==> src/rtl/result_bus_arbiter_pkg.sv <==
// Shared types for the result broadcast bus: condition/exception flags, widths
// and a helper for index widths that stays legal when UNITS is 1.
package result_bus_arbiter_pkg;

  typedef struct packed {
    logic [3:0] cr0;  // lt, gt, eq, so
    logic       so;
    logic       ov;
    logic       ca;
  } cond_exception_t;

  localparam int RS_ID_WIDTH_DEF = 5;
  localparam int GPR_ADDR_W      = 5;
  localparam int DATA_W          = 32;

  function automatic int idx_w(input int n);
    return (n > 1) ? $clog2(n) : 1;
  endfunction

endpackage

==> src/rtl/result_bus_arbiter_rr.sv <==
// Combinational round-robin arbiter: first requester at or after ptr, wrapping.
// Returns one-hot grant, its index and an any-request flag.
module rr_arbiter
  import result_bus_arbiter_pkg::*;
#(
  parameter int N     = 4,
  parameter int IDX_W = idx_w(N)
) (
  input  logic [N-1:0]     req,
  input  logic [IDX_W-1:0] ptr,
  output logic [N-1:0]     gnt,
  output logic [IDX_W-1:0] idx,
  output logic             any
);

  always_comb begin
    gnt = '0;
    idx = '0;
    any = 1'b0;
    for (int k = 0; k < N; k++) begin
      if (!any && req[(int'(ptr) + k) % N]) begin
        any = 1'b1;
        idx = IDX_W'((int'(ptr) + k) % N);
        gnt[(int'(ptr) + k) % N] = 1'b1;
      end
    end
  end

endmodule

==> src/rtl/result_bus_arbiter.sv <==
// Round-robin arbiter for the shared result broadcast bus with a one-deep
// registered output stage feeding RS operand update and GPR writeback.
module result_bus_arbiter
  import result_bus_arbiter_pkg::*;
#(
  parameter  int UNITS       = 4,
  parameter  int RS_ID_WIDTH = RS_ID_WIDTH_DEF,
  localparam int IDX_W       = idx_w(UNITS)
) (
  input  logic                                  clk,
  input  logic                                  rst,
  input  logic                                  flush,
  input  logic [UNITS-1:0]                      unit_valid,
  output logic [UNITS-1:0]                      unit_ready,
  input  logic [UNITS-1:0][RS_ID_WIDTH-1:0]     unit_rs_id,
  input  logic [UNITS-1:0][GPR_ADDR_W-1:0]      unit_reg_addr,
  input  logic [UNITS-1:0][DATA_W-1:0]          unit_result,
  input  cond_exception_t [UNITS-1:0]           unit_cr0_xer,
  output logic                                  cdb_valid,
  input  logic                                  cdb_ready,
  output logic [RS_ID_WIDTH-1:0]                cdb_rs_id,
  output logic [GPR_ADDR_W-1:0]                 cdb_reg_addr,
  output logic [DATA_W-1:0]                     cdb_result,
  output cond_exception_t                       cdb_cr0_xer,
  output logic [IDX_W-1:0]                      cdb_unit
);

  typedef struct packed {
    logic [RS_ID_WIDTH-1:0] rs_id;
    logic [GPR_ADDR_W-1:0]  reg_addr;
    logic [DATA_W-1:0]      result;
    cond_exception_t        cr0_xer;
  } cdb_t;

  cdb_t             stage_q, stage_d;
  logic             cdb_valid_q, cdb_valid_d;
  logic [IDX_W-1:0] unit_q, unit_d;
  logic [IDX_W-1:0] ptr_q, ptr_d;

  logic [UNITS-1:0] gnt;
  logic [IDX_W-1:0] gnt_idx;
  logic             req_any;
  logic             load;
  logic             grant_en;
  logic             xfer;

  rr_arbiter #(.N(UNITS), .IDX_W(IDX_W)) u_arb (
    .req (unit_valid),
    .ptr (ptr_q),
    .gnt (gnt),
    .idx (gnt_idx),
    .any (req_any)
  );

  always_comb begin
    load        = !cdb_valid_q || cdb_ready;
    // rst term keeps ready low while reset is held, since it is asynchronous
    grant_en    = load && !flush && rst;
    unit_ready  = grant_en ? gnt : '0;
    xfer        = grant_en && req_any;
    cdb_valid_d = cdb_valid_q;
    stage_d     = stage_q;
    unit_d      = unit_q;
    ptr_d       = ptr_q;
    if (flush)     cdb_valid_d = 1'b0;
    else if (load) cdb_valid_d = req_any;
    if (xfer) begin
      stage_d.rs_id    = unit_rs_id[gnt_idx];
      stage_d.reg_addr = unit_reg_addr[gnt_idx];
      stage_d.result   = unit_result[gnt_idx];
      stage_d.cr0_xer  = unit_cr0_xer[gnt_idx];
      unit_d           = gnt_idx;
      ptr_d            = IDX_W'((int'(gnt_idx) + 1) % UNITS);
    end
  end

  always_ff @(posedge clk or negedge rst) begin
    if (!rst) begin
      cdb_valid_q <= 1'b0;
      stage_q     <= '0;
      unit_q      <= '0;
      ptr_q       <= '0;
    end else begin
      cdb_valid_q <= cdb_valid_d;
      stage_q     <= stage_d;
      unit_q      <= unit_d;
      ptr_q       <= ptr_d;
    end
  end

  assign cdb_valid    = cdb_valid_q;
  assign cdb_rs_id    = stage_q.rs_id;
  assign cdb_reg_addr = stage_q.reg_addr;
  assign cdb_result   = stage_q.result;
  assign cdb_cr0_xer  = stage_q.cr0_xer;
  assign cdb_unit     = unit_q;

endmodule

==> config.mk <==
export PLATFORM = ihp-sg13g2
export DESIGN_NAME = result_bus_arbiter
export DESIGN_NICKNAME = d
export VERILOG_FILES = /design/src/rtl/result_bus_arbiter_pkg.sv /design/src/rtl/result_bus_arbiter_rr.sv /design/src/rtl/result_bus_arbiter.sv
export SDC_FILE = /design/constraint.sdc
export NUM_CORES = 1
export LEC_CHECK = 0
export ABC_AREA = 1
export BUFFER_PORTS_ARGS = -buffer_cell sg13g2_buf_2
export CAP_MARGIN = 10
export CORE_ASPECT_RATIO = 2
export CORE_UTILIZATION = 30
export CTS_CLUSTER_DIAMETER = 100
export DETAILED_ROUTE_END_ITERATION = 8
export PLACE_DENSITY = 0.52
export SYNTH_ARGS = -nofsm -noshare
export SYNTH_HDL_FRONTEND = slang
export SYNTH_HIERARCHICAL = 1
export SYNTH_SLANG_ARGS = --single-unit
export TNS_END_PERCENT = 10
==> constraint.sdc <==
create_clock -name clk -period 1.85 [get_ports clk]
set_clock_uncertainty 0.1 [all_clocks]
set_input_delay 0.0925 -clock clk [delete_from_list [all_inputs] [get_ports clk]]
set_output_delay 0.0925 -clock clk [all_outputs]
set_load 0.03 [all_outputs]
==> flow_summary.json, run 1 <==
{
  "area_delta_synth_final_pct": 31.4,
  "synth_cells": 853,
  "cap_viol_max_count": 0,
  "synth_warnings": 4,
  "drv_slew": 0,
  "synth_flop_cell": "dfrbpq_1",
  "wl_metal4_um": 502,
  "ios": 260,
  "synth_most_common_cell": "nand2_1",
  "startpoint_type": "register",
  "avgSynthCellArea_sq_um": 11.1,
  "cts-root-buf": "buf_8",
  "insertion_delay_ns": 0.18,
  "place_congestion": 0.583,
  "ys_top_cells_by_count": "281 x nand2_1, 114 x nand2_2, 108 x inv_1, 64 x nand3_1, 57 x nor2_1",
  "tap_cells": 0,
  "grt_overflow_total": 0,
  "grt_pass1_wl_um": 41700,
  "viasPerCell": 4.90,
  "fin_setup_tns_ns": 0,
  "track_usage_pct": 8.14,
  "status": "finished clean",
  "cts_tree": "done",
  "synth_area_leader_cell": "dfrbpq_1",
  "dr_wl_metal3_um": 11800,
  "syn_area_sq_mm": 0.00950,
  "multiInputGateArea_sq_mm": 0.00544,
  "finalCriticalPeriod_ns": 1.71,
  "drv_fanout": 0,
  "remaining_drc_errors": 0,
  "die_h_um": 287,
  "wl_per_cell_um": 23.7,
  "synth_top_area_share_pct": 27.9,
  "start_util_pct": 30.4,
  "grt_setup_unrepaired": "yes",
  "ys_ff_latch": 54,
  "nets": 1380,
  "dieArea_sq_mm": 0.0461,
  "setup_viol_count_final": 0,
  "core.rowCount": 66,
  "worst_pin_slew_ns": 0.296,
  "slew_headroom_pct": 88.2,
  "yosysSeqAreaShare_pct": 27.9,
  "h-tree-depth": 3,
  "hold_path.class": "in -> reg",
  "syn_nets": 1057,
  "fmax_mhz": 585,
  "dpl.hpwl_um": 24200,
  "end_kind": "register",
  "layout-drive-gt1-share_pct": 38.9,
  "io_buffers": 259,
  "ff_latch_area_sq_mm": 0.00265,
  "vias": 5760,
  "ff2ff_setup_slack_ns": 0.14,
  "antenna_left": 0,
  "core_area_sq_mm": 0.0313,
  "utilization_pct": 39.9,
  "yosys-top-cells-area": "dfrbpq_1 28%, nand2_1 21%, nand2_2 13%",
  "final.period_utilization_pct": 92.4,
  "wirelength_metal2_um": 15600,
  "grt_max_degree": 9,
  "critPathMaxFanout": 8,
  "finalHoldViolCount": 0,
  "first_pass_iters": 4,
  "critPathKind": "reg -> reg",
  "clockBufferDepth": 2,
  "wl_um": 27900,
  "fill_cells": 2187,
  "cts_made_buffers": 9,
  "die_w_um": 161,
  "antenna_found_initial": 0,
  "synth.distinct_cells": 22,
  "cts_sinks": 54,
  "antenna_cells": 0,
  "cp.required_ns": 1.82,
  "grt_pass1_vias": 6031,
  "fin_hold_ws_ns": 0.0237,
  "drt-initial-drc-count": 232,
  "clkTransAtPathRegs_ns": 0.03,
  "cp.arrival_ns": 1.68
}
final cells by class:
| cell class | count | share of cell area [%] |
|---|---|---|
| flip-flops and latches | 54 | 21.2 |
| multi-input cells | 638 | 43.6 |
| clock inverters | 2 | 0.0872 |
| clock buffers | 9 | 1.70 |
| inverters | 112 | 5.07 |
| repair buffers | 361 | 28.3 |
per-layer routing:
layer,global-route usage [%],vias up,part of all wire (%)
Metal5,0,-,0
Metal2,21.6,2475,56
Metal4,0,0,1.8
Metal1,-,3199,-
Metal3,12.1,86,42
layout by cell type (no fill, tap or decap), drive strengths merged:
| cell | synthesis | final |
|---|---|---|
| nor3 | 1 | 1 |
| nor2b | 54 | 54 |
| dfrbpq | 54 | 54 |
| xor2 | 2 | 2 |
| nand2 | 395 | 395 |
| nor2 | 62 | 62 |
| a21oi | 6 | 6 |
| nand4 | 3 | 3 |
| buf | 49 | 369 |
| nand2b | 50 | 50 |
| dlygate4sd3 | 0 | 1 |
| xnor2 | 1 | 1 |
| inv | 112 | 114 |
| nand3 | 64 | 64 |
kinds of logic after synthesis:
group                  synth area share, %
AND/OR/NAND/NOR                       56.0
buffers and inverters                 15.2
flip-flops                            27.9
AO/OA/AOI/OAI                        0.573
XOR/XNOR                             0.458
critical path, stage by stage (launching register included):
cell      delay [ns]
dfrbpq_2        0.21
buf_8           0.10
inv_8           0.03
nand2_1         0.06
nand2_2         0.05
nand2_1         0.08
nor2_2          0.08
nand2_2         0.06
nor2b_2         0.09
a21oi_2         0.08
buf_8           0.10
buf_2           0.12
buf_1           0.13
nor2_1          0.06
nor2b_1         0.06
nand2_1         0.05
nand2_1         0.05
nand2_2         0.05
nand2_2         0.03
metrics by stage:
| stage | std cells | worst slack, ns | instance area (sq um) |
|---|---|---|---|
| after global placement | 1158 | -0.0600 | 12100 |
| after detailed placement | 1158 | -0.0264 | 12100 |
| after floorplan | 853 | 0.260 | 9500 |
| final | 1176 | 0.140 | 12500 |
| after CTS | 1171 | 0.00887 | 12300 |
| after global routing | 1176 | -0.0305 | 12500 |
sequential cells by signal, indices dropped and copies added, names as in the netlist:
name          flops
cdb_rs_id         5
cdb_cr0_xer       7
ptr_q             2
cdb_reg_addr      5
cdb_valid         1
cdb_unit          2
cdb_result       32
worst paths after layout:
kind / cells past startpoint / to / startpoint
worst max-delay path: 18 / cdb_reg_addr[4] / ptr_q[0]
worst max register to register: 18 / cdb_reg_addr[4] / ptr_q[0]
max in group asynchronous: 4 / cdb_rs_id[0] / rst
worst min register to register: 2 / cdb_result[23] / cdb_result[23]
min in group asynchronous: 1 / cdb_valid / rst
worst min-delay path: 4 / cdb_valid / cdb_ready
timing repair:
| action | in CTS | in global routing |
|---|---|---|
| setup buffers | 1 | 5 |
| setup endpoints to repair | 21 | 49 |
| hold buffers | 1 | 0 |
| cloned | 0 | 0 |
| endpoints found under the hold margin | 1 | 0 |
| resized for setup | 2 | 31 |
| pin swaps | 1 | 5 |
Power of run 1 is left out: the tool's default activity adds up to more than one toggle a clock period on the data nets, which glitch-free logic cannot reach.
==> run 2: changes to the inputs <==
--- a/config.mk
+++ b/config.mk
@@ -12,7 +12,7 @@
 export CORE_UTILIZATION = 30
 export CTS_CLUSTER_DIAMETER = 100
 export DETAILED_ROUTE_END_ITERATION = 8
-export PLACE_DENSITY = 0.52
+export PLACE_DENSITY = 0.54
 export SYNTH_ARGS = -nofsm -noshare
 export SYNTH_HDL_FRONTEND = slang
 export SYNTH_HIERARCHICAL = 1
==> constraint.sdc (replaced) <==
create_clock -name clk -period 1.4 [get_ports clk]
set_clock_uncertainty 0.1 [all_clocks]
set_input_delay 0.07 -clock clk [delete_from_list [all_inputs] [get_ports clk]]
set_output_delay 0.07 -clock clk [all_outputs]
set_load 0.03 [all_outputs]
==> run 2 against run 1 <==
Compared with the run above:
- the flow now finishes with violations (setup timing)
- fmax is 1.5% lower
- worst setup slack got worse by 0.48 ns
- sequential share of layout area down 2.3 points
- final cell count up 6.4%
- global-route usage about the same
- sequential cell count is the same
- wire length increased by 0.62%
- utilization grew 4.8 points
- largest cell class unchanged
==> flow_summary.json, run 2 (synthesis gave the netlist of run 1 again) <==
{
  "status": "finished, violations left",
  "violations": "setup timing",
  "drt-initial-drc-count": 313,
  "use_metal2_pct": 21.5,
  "core_area_sq_mm": 0.0313,
  "finalHoldViolCount": 0,
  "io_buffers": 259,
  "die_h_um": 287,
  "antenna_cells": 0,
  "cts_made_buffers": 9,
  "finalCriticalPeriod_ns": 1.74,
  "drv_slew": 0,
  "fmax_mhz": 576,
  "top_usage_layer": "Metal2",
  "track_usage_pct": 8.10,
  "place_congestion": 0.578,
  "use_metal4_pct": 0.158,
  "antenna_found_initial": 0,
  "dpl.hpwl_um": 23800,
  "worst_pin_slew_ns": 0.245,
  "h-tree-depth": 3,
  "slew_headroom_pct": 90.2,
  "placed_area_sq_mm": 0.0129,
  "insertion_delay_ns": 0.18,
  "core.rowCount": 66,
  "remaining_drc_errors": 0,
  "area_delta_synth_final_pct": 47.2,
  "drv_fanout": 0,
  "final.period_utilization_pct": 124,
  "metal3_usage_pct": 11.9,
  "grt_pass1_vias": 6057,
  "cts_sinks": 54,
  "tap_cells": 0,
  "layout_common_cells": "292 x buf_2, 248 x nand2_1, 147 x nand2_2, 108 x inv_1, 80 x buf_1",
  "grt_pass1_wl_um": 41800,
  "cp.arrival_ns": 1.70,
  "viasPerCell": 4.76,
  "antenna_left": 0,
  "cap_viol_max_count": 0,
  "end_kind": "register",
  "cp.required_ns": 1.37,
  "cts-root-buf": "buf_8",
  "final_area_sq_mm": 0.0140,
  "cts_tree": "done",
  "clkTransAtPathRegs_ns": 0.03,
  "largest_reg_flops": 32,
  "die_w_um": 161,
  "final_common_cell": "buf_2",
  "first_pass_iters": 4,
  "critPathMaxFanout": 6,
  "dieArea_sq_mm": 0.0461,
  "fin_setup_tns_ns": -16.22,
  "grt_setup_unrepaired": "yes",
  "nets": 1450,
  "grt_max_degree": 9,
  "critPathKind": "reg -> reg",
  "clockBufferDepth": 2,
  "fill_cells": 2144,
  "grt_overflow_total": 0,
  "fin_ws_ns": -0.336,
  "start_util_pct": 30.4,
  "hold_path.class": "in -> async",
  "vias": 5950,
  "wl_per_cell_um": 22.4,
  "setup_viol_count_final": 57,
  "utilization_pct": 44.7,
  "startpoint_type": "register",
  "layout-drive-gt1-share_pct": 43.2,
  "wl_um": 28100,
  "ios": 260
}
-- run 2: cell types whose count changed in the layout (fill, tap and decap cells not counted), sizes merged --
cell  before  now
buf      369  444
-- run 2: critical path, cell delays in order (launching register included) --
cell,delay [ns]
dfrbpq_2,0.22
buf_8,0.09
xor2_1,0.14
buf_1,0.11
nand2_2,0.06
nand2_2,0.06
nand2_2,0.06
nand2_2,0.04
nor2b_2,0.03
a21oi_2,0.10
buf_8,0.13
inv_8,0.03
buf_16,0.08
buf_4,0.08
nand2_1,0.03
nand3_1,0.11
nand2_2,0.06
nand2_2,0.05
nand2_2,0.03
-- run 2: layout make-up --
cell class,count,area [sq um],share of cell area (%)
Inverter,112,657,4.70
Timing Repair Buffer,431,4820,34.5
Sequential cell,54,2650,18.9
Clock inverter,2,10.9,0.0779
Clock buffer,14,249,1.78
Multi-Input combinational cell,638,5600,40.0
-- run 2: per-stage QoR --
step	hold WS (ns)	cells	worst slack [ns]
after floorplan	0.0227	853	-0.126
after global placement	0.116	1220	-0.446
after CTS	0.00701	1250	-0.323
final	0.0210	1251	-0.336
after detailed placement	0.113	1220	-0.427
after global routing	0.00963	1251	-0.454
-- run 2: path summary, 6_finish.rpt --
check	to	cells after the start	slack (ns)	from
setup reg to reg	cdb_reg_addr[0]	18	-0.34	ptr_q[0]
hold / removal	ptr_q[0]	1	0.02	rst
min in group clk	cdb_valid	4	0.02	cdb_ready
setup / recovery	cdb_reg_addr[0]	18	-0.34	ptr_q[0]
hold reg to reg	cdb_result[23]	2	0.20	cdb_result[23]
max in group asynchronous	cdb_cr0_xer[4]	3	0.59	rst
-- run 2: routing by layer --
metal / up-vias / wire length, um / share of wire, %
Metal1: 3338 / - / -
Metal2: 2523 / 15700 / 56
Metal3: 89 / 11500 / 41
Metal4: 0 / 820 / 2.9
Metal5: - / 0 / 0
-- run 2: repair_timing --
| action | CTS | global route |
|---|---|---|
| pin swaps | 12 | 38 |
| hold endpoints to repair | 1 | 0 |
| hold buffers | 1 | 0 |
| resized for setup | 43 | 72 |
| setup buffers | 13 | 6 |
| endpoints found under the setup margin | 57 | 57 |
Power of run 2 is left out for the same reason.
==> run 3: changes to the inputs <==
--- a/config.mk
+++ b/config.mk
@@ -13,6 +13,7 @@
 export CTS_CLUSTER_DIAMETER = 100
 export DETAILED_ROUTE_END_ITERATION = 8
 export PLACE_DENSITY = 0.54
+export RECOVER_POWER = 25
 export SYNTH_ARGS = -nofsm -noshare
 export SYNTH_HDL_FRONTEND = slang
 export SYNTH_HIERARCHICAL = 1
==> run 3 against run 2 <==
Compared with the run above:
- highest routed layer unchanged
- global-route usage unchanged
- die area unchanged
- via count down 0.20%
- sequential cell count unchanged
- first-iteration DRC count down 9.3%
- the run still ends with setup timing unresolved
- clock-buffer cell count unchanged
- fmax down 0.20%
- register-to-register slack about the same
- final area down 0.10%
==> flow_summary.json, run 3 (synthesis gave the netlist of run 1 again) <==
{
  "status": "finished, violations left",
  "violations": "setup timing",
  "layout-drive-gt1-share_pct": 42.6,
  "grt_overflow_total": 0,
  "ios": 260,
  "finalHoldViolCount": 0,
  "drv_slew": 0,
  "viasPerCell": 4.75,
  "wl_per_cell_um": 22.4,
  "grt_pass1_wl_um": 41800,
  "fin_hold_ws_ns": 0.0251,
  "fin_ws_ns": -0.339,
  "dieArea_sq_mm": 0.0461,
  "startpoint_type": "register",
  "crit_top_cell": "nand2_2",
  "area_delta_synth_final_pct": 47.0,
  "end_kind": "register",
  "tap_cells": 0,
  "track_usage_pct": 8.10,
  "fill_cells": 2149,
  "cts_made_buffers": 9,
  "finalCriticalPeriod_ns": 1.74,
  "fmax_mhz": 575,
  "final_common_cell": "buf_2",
  "cp.required_ns": 1.37,
  "cts_sinks": 54,
  "die_h_um": 287,
  "utilization_pct": 44.7,
  "drt-initial-drc-count": 284,
  "critPathMaxFanout": 6,
  "io_buffers": 259,
  "grt_max_degree": 9,
  "largest_reg_flops": 32,
  "insertion_delay_ns": 0.18,
  "cp.arrival_ns": 1.70,
  "final.period_utilization_pct": 124,
  "antenna_left": 0,
  "slew_headroom_pct": 90.2,
  "place_congestion": 0.578,
  "h-tree-depth": 3,
  "layout_common_cells": "284 x buf_2, 248 x nand2_1, 147 x nand2_2, 108 x inv_1, 88 x buf_1",
  "setup_viol_count_final": 57,
  "clockBufferDepth": 2,
  "crit_chain": "buf_8 -> xor2_1 -> buf_1 -> nand2_2 -> nand2_2 -> nand2_2 -> nand2_2 -> nor2b_2 -> a21oi_2 -> buf_8 -> inv_8 -> buf_16 -> buf_4 -> nand2_1 -> nand3_1 -> nand2_2 -> nand2_2 -> nand2_2",
  "dpl.hpwl_um": 23800,
  "max_stage_delay_ns": 0.22,
  "drv_fanout": 0,
  "pre_cts_slack_ns": -0.427,
  "start_util_pct": 30.4,
  "grt_setup_unrepaired": "yes",
  "remaining_drc_errors": 0,
  "die_w_um": 161,
  "nets": 1450,
  "cts_tree": "done",
  "first_pass_iters": 4,
  "core.rowCount": 66,
  "cap_viol_max_count": 0,
  "antenna_found_initial": 0,
  "worst_pin_slew_ns": 0.245,
  "vias": 5938,
  "antenna_cells": 0,
  "grt_pass1_vias": 6057,
  "clkTransAtPathRegs_ns": 0.04,
  "wl_um": 28000,
  "slowest_stage": "dfrbpq_2",
  "cts-root-buf": "buf_8",
  "hold_path.class": "in -> reg",
  "critPathKind": "reg -> reg",
  "core_area_sq_mm": 0.0313
}
run 3: cell count changes in the layout (fill, tap and decap cells not counted):
cell / before / now
buf_2: 292 / 284
buf_1: 80 / 88
run 3: area by class of cell:
type                            count  area, sq um  share of cell area [%]
Clock inverter                      2         10.9                  0.0779
Timing Repair Buffer              431         4800                    34.4
Sequential cell                    54         2650                    19.0
Clock buffer                       14          249                    1.78
Multi-Input combinational cell    638         5600                    40.1
Inverter                          112          657                    4.70
run 3: timing repair:
item	CTS	global route
hold buffers	1	0
setup buffers	13	6
endpoints found under the setup margin	57	57
gates resized for setup	43	72
endpoints found under the hold margin	1	0
pin swaps	12	38
run 3: path summary, 6_finish.rpt:
check | slack [ns] | cells after the start | end | from
worst max-delay path | -0.34 | 18 | cdb_reg_addr[0] | ptr_q[0]
worst min-delay path | 0.03 | 4 | cdb_valid | cdb_ready
min in group asynchronous | 0.09 | 1 | ptr_q[0] | rst
max in group asynchronous | 0.53 | 3 | cdb_result[20] | rst
worst max register to register | -0.34 | 18 | cdb_reg_addr[0] | ptr_q[0]
worst min register to register | 0.20 | 2 | cdb_result[22] | cdb_result[22]
run 3: routing by layer:
layer   routed length, um  track usage [%]  vias to the layer above  share of wire [%]
Metal5                  0                0                        -                  0
Metal4                863            0.158                        0                3.1
Metal3              11500             11.9                       96                 41
Metal2              15700             21.5                     2503                 56
Metal1                  -                -                     3339                  -
run 3: critical path, delay by kind of cell (launching register included):
family                 cells  cell delay [ns]
flip-flops                 1             0.22
XOR/XNOR                   1             0.15
AND/OR/NAND/NOR           10             0.53
buffers and inverters      6             0.52
AO/OA/AOI/OAI              1             0.10
run 3: per-stage QoR:
stage	instances	cell area, sq um	setup TNS [ns]
after floorplan	853	9730	-5.60
after global placement	1220	12900	-19.92
after detailed placement	1220	12900	-19.39
after CTS	1250	13600	-15.46
after global routing	1251	14000	-23.28
final	1251	14000	-16.23
Power of run 3 is left out for the same reason.
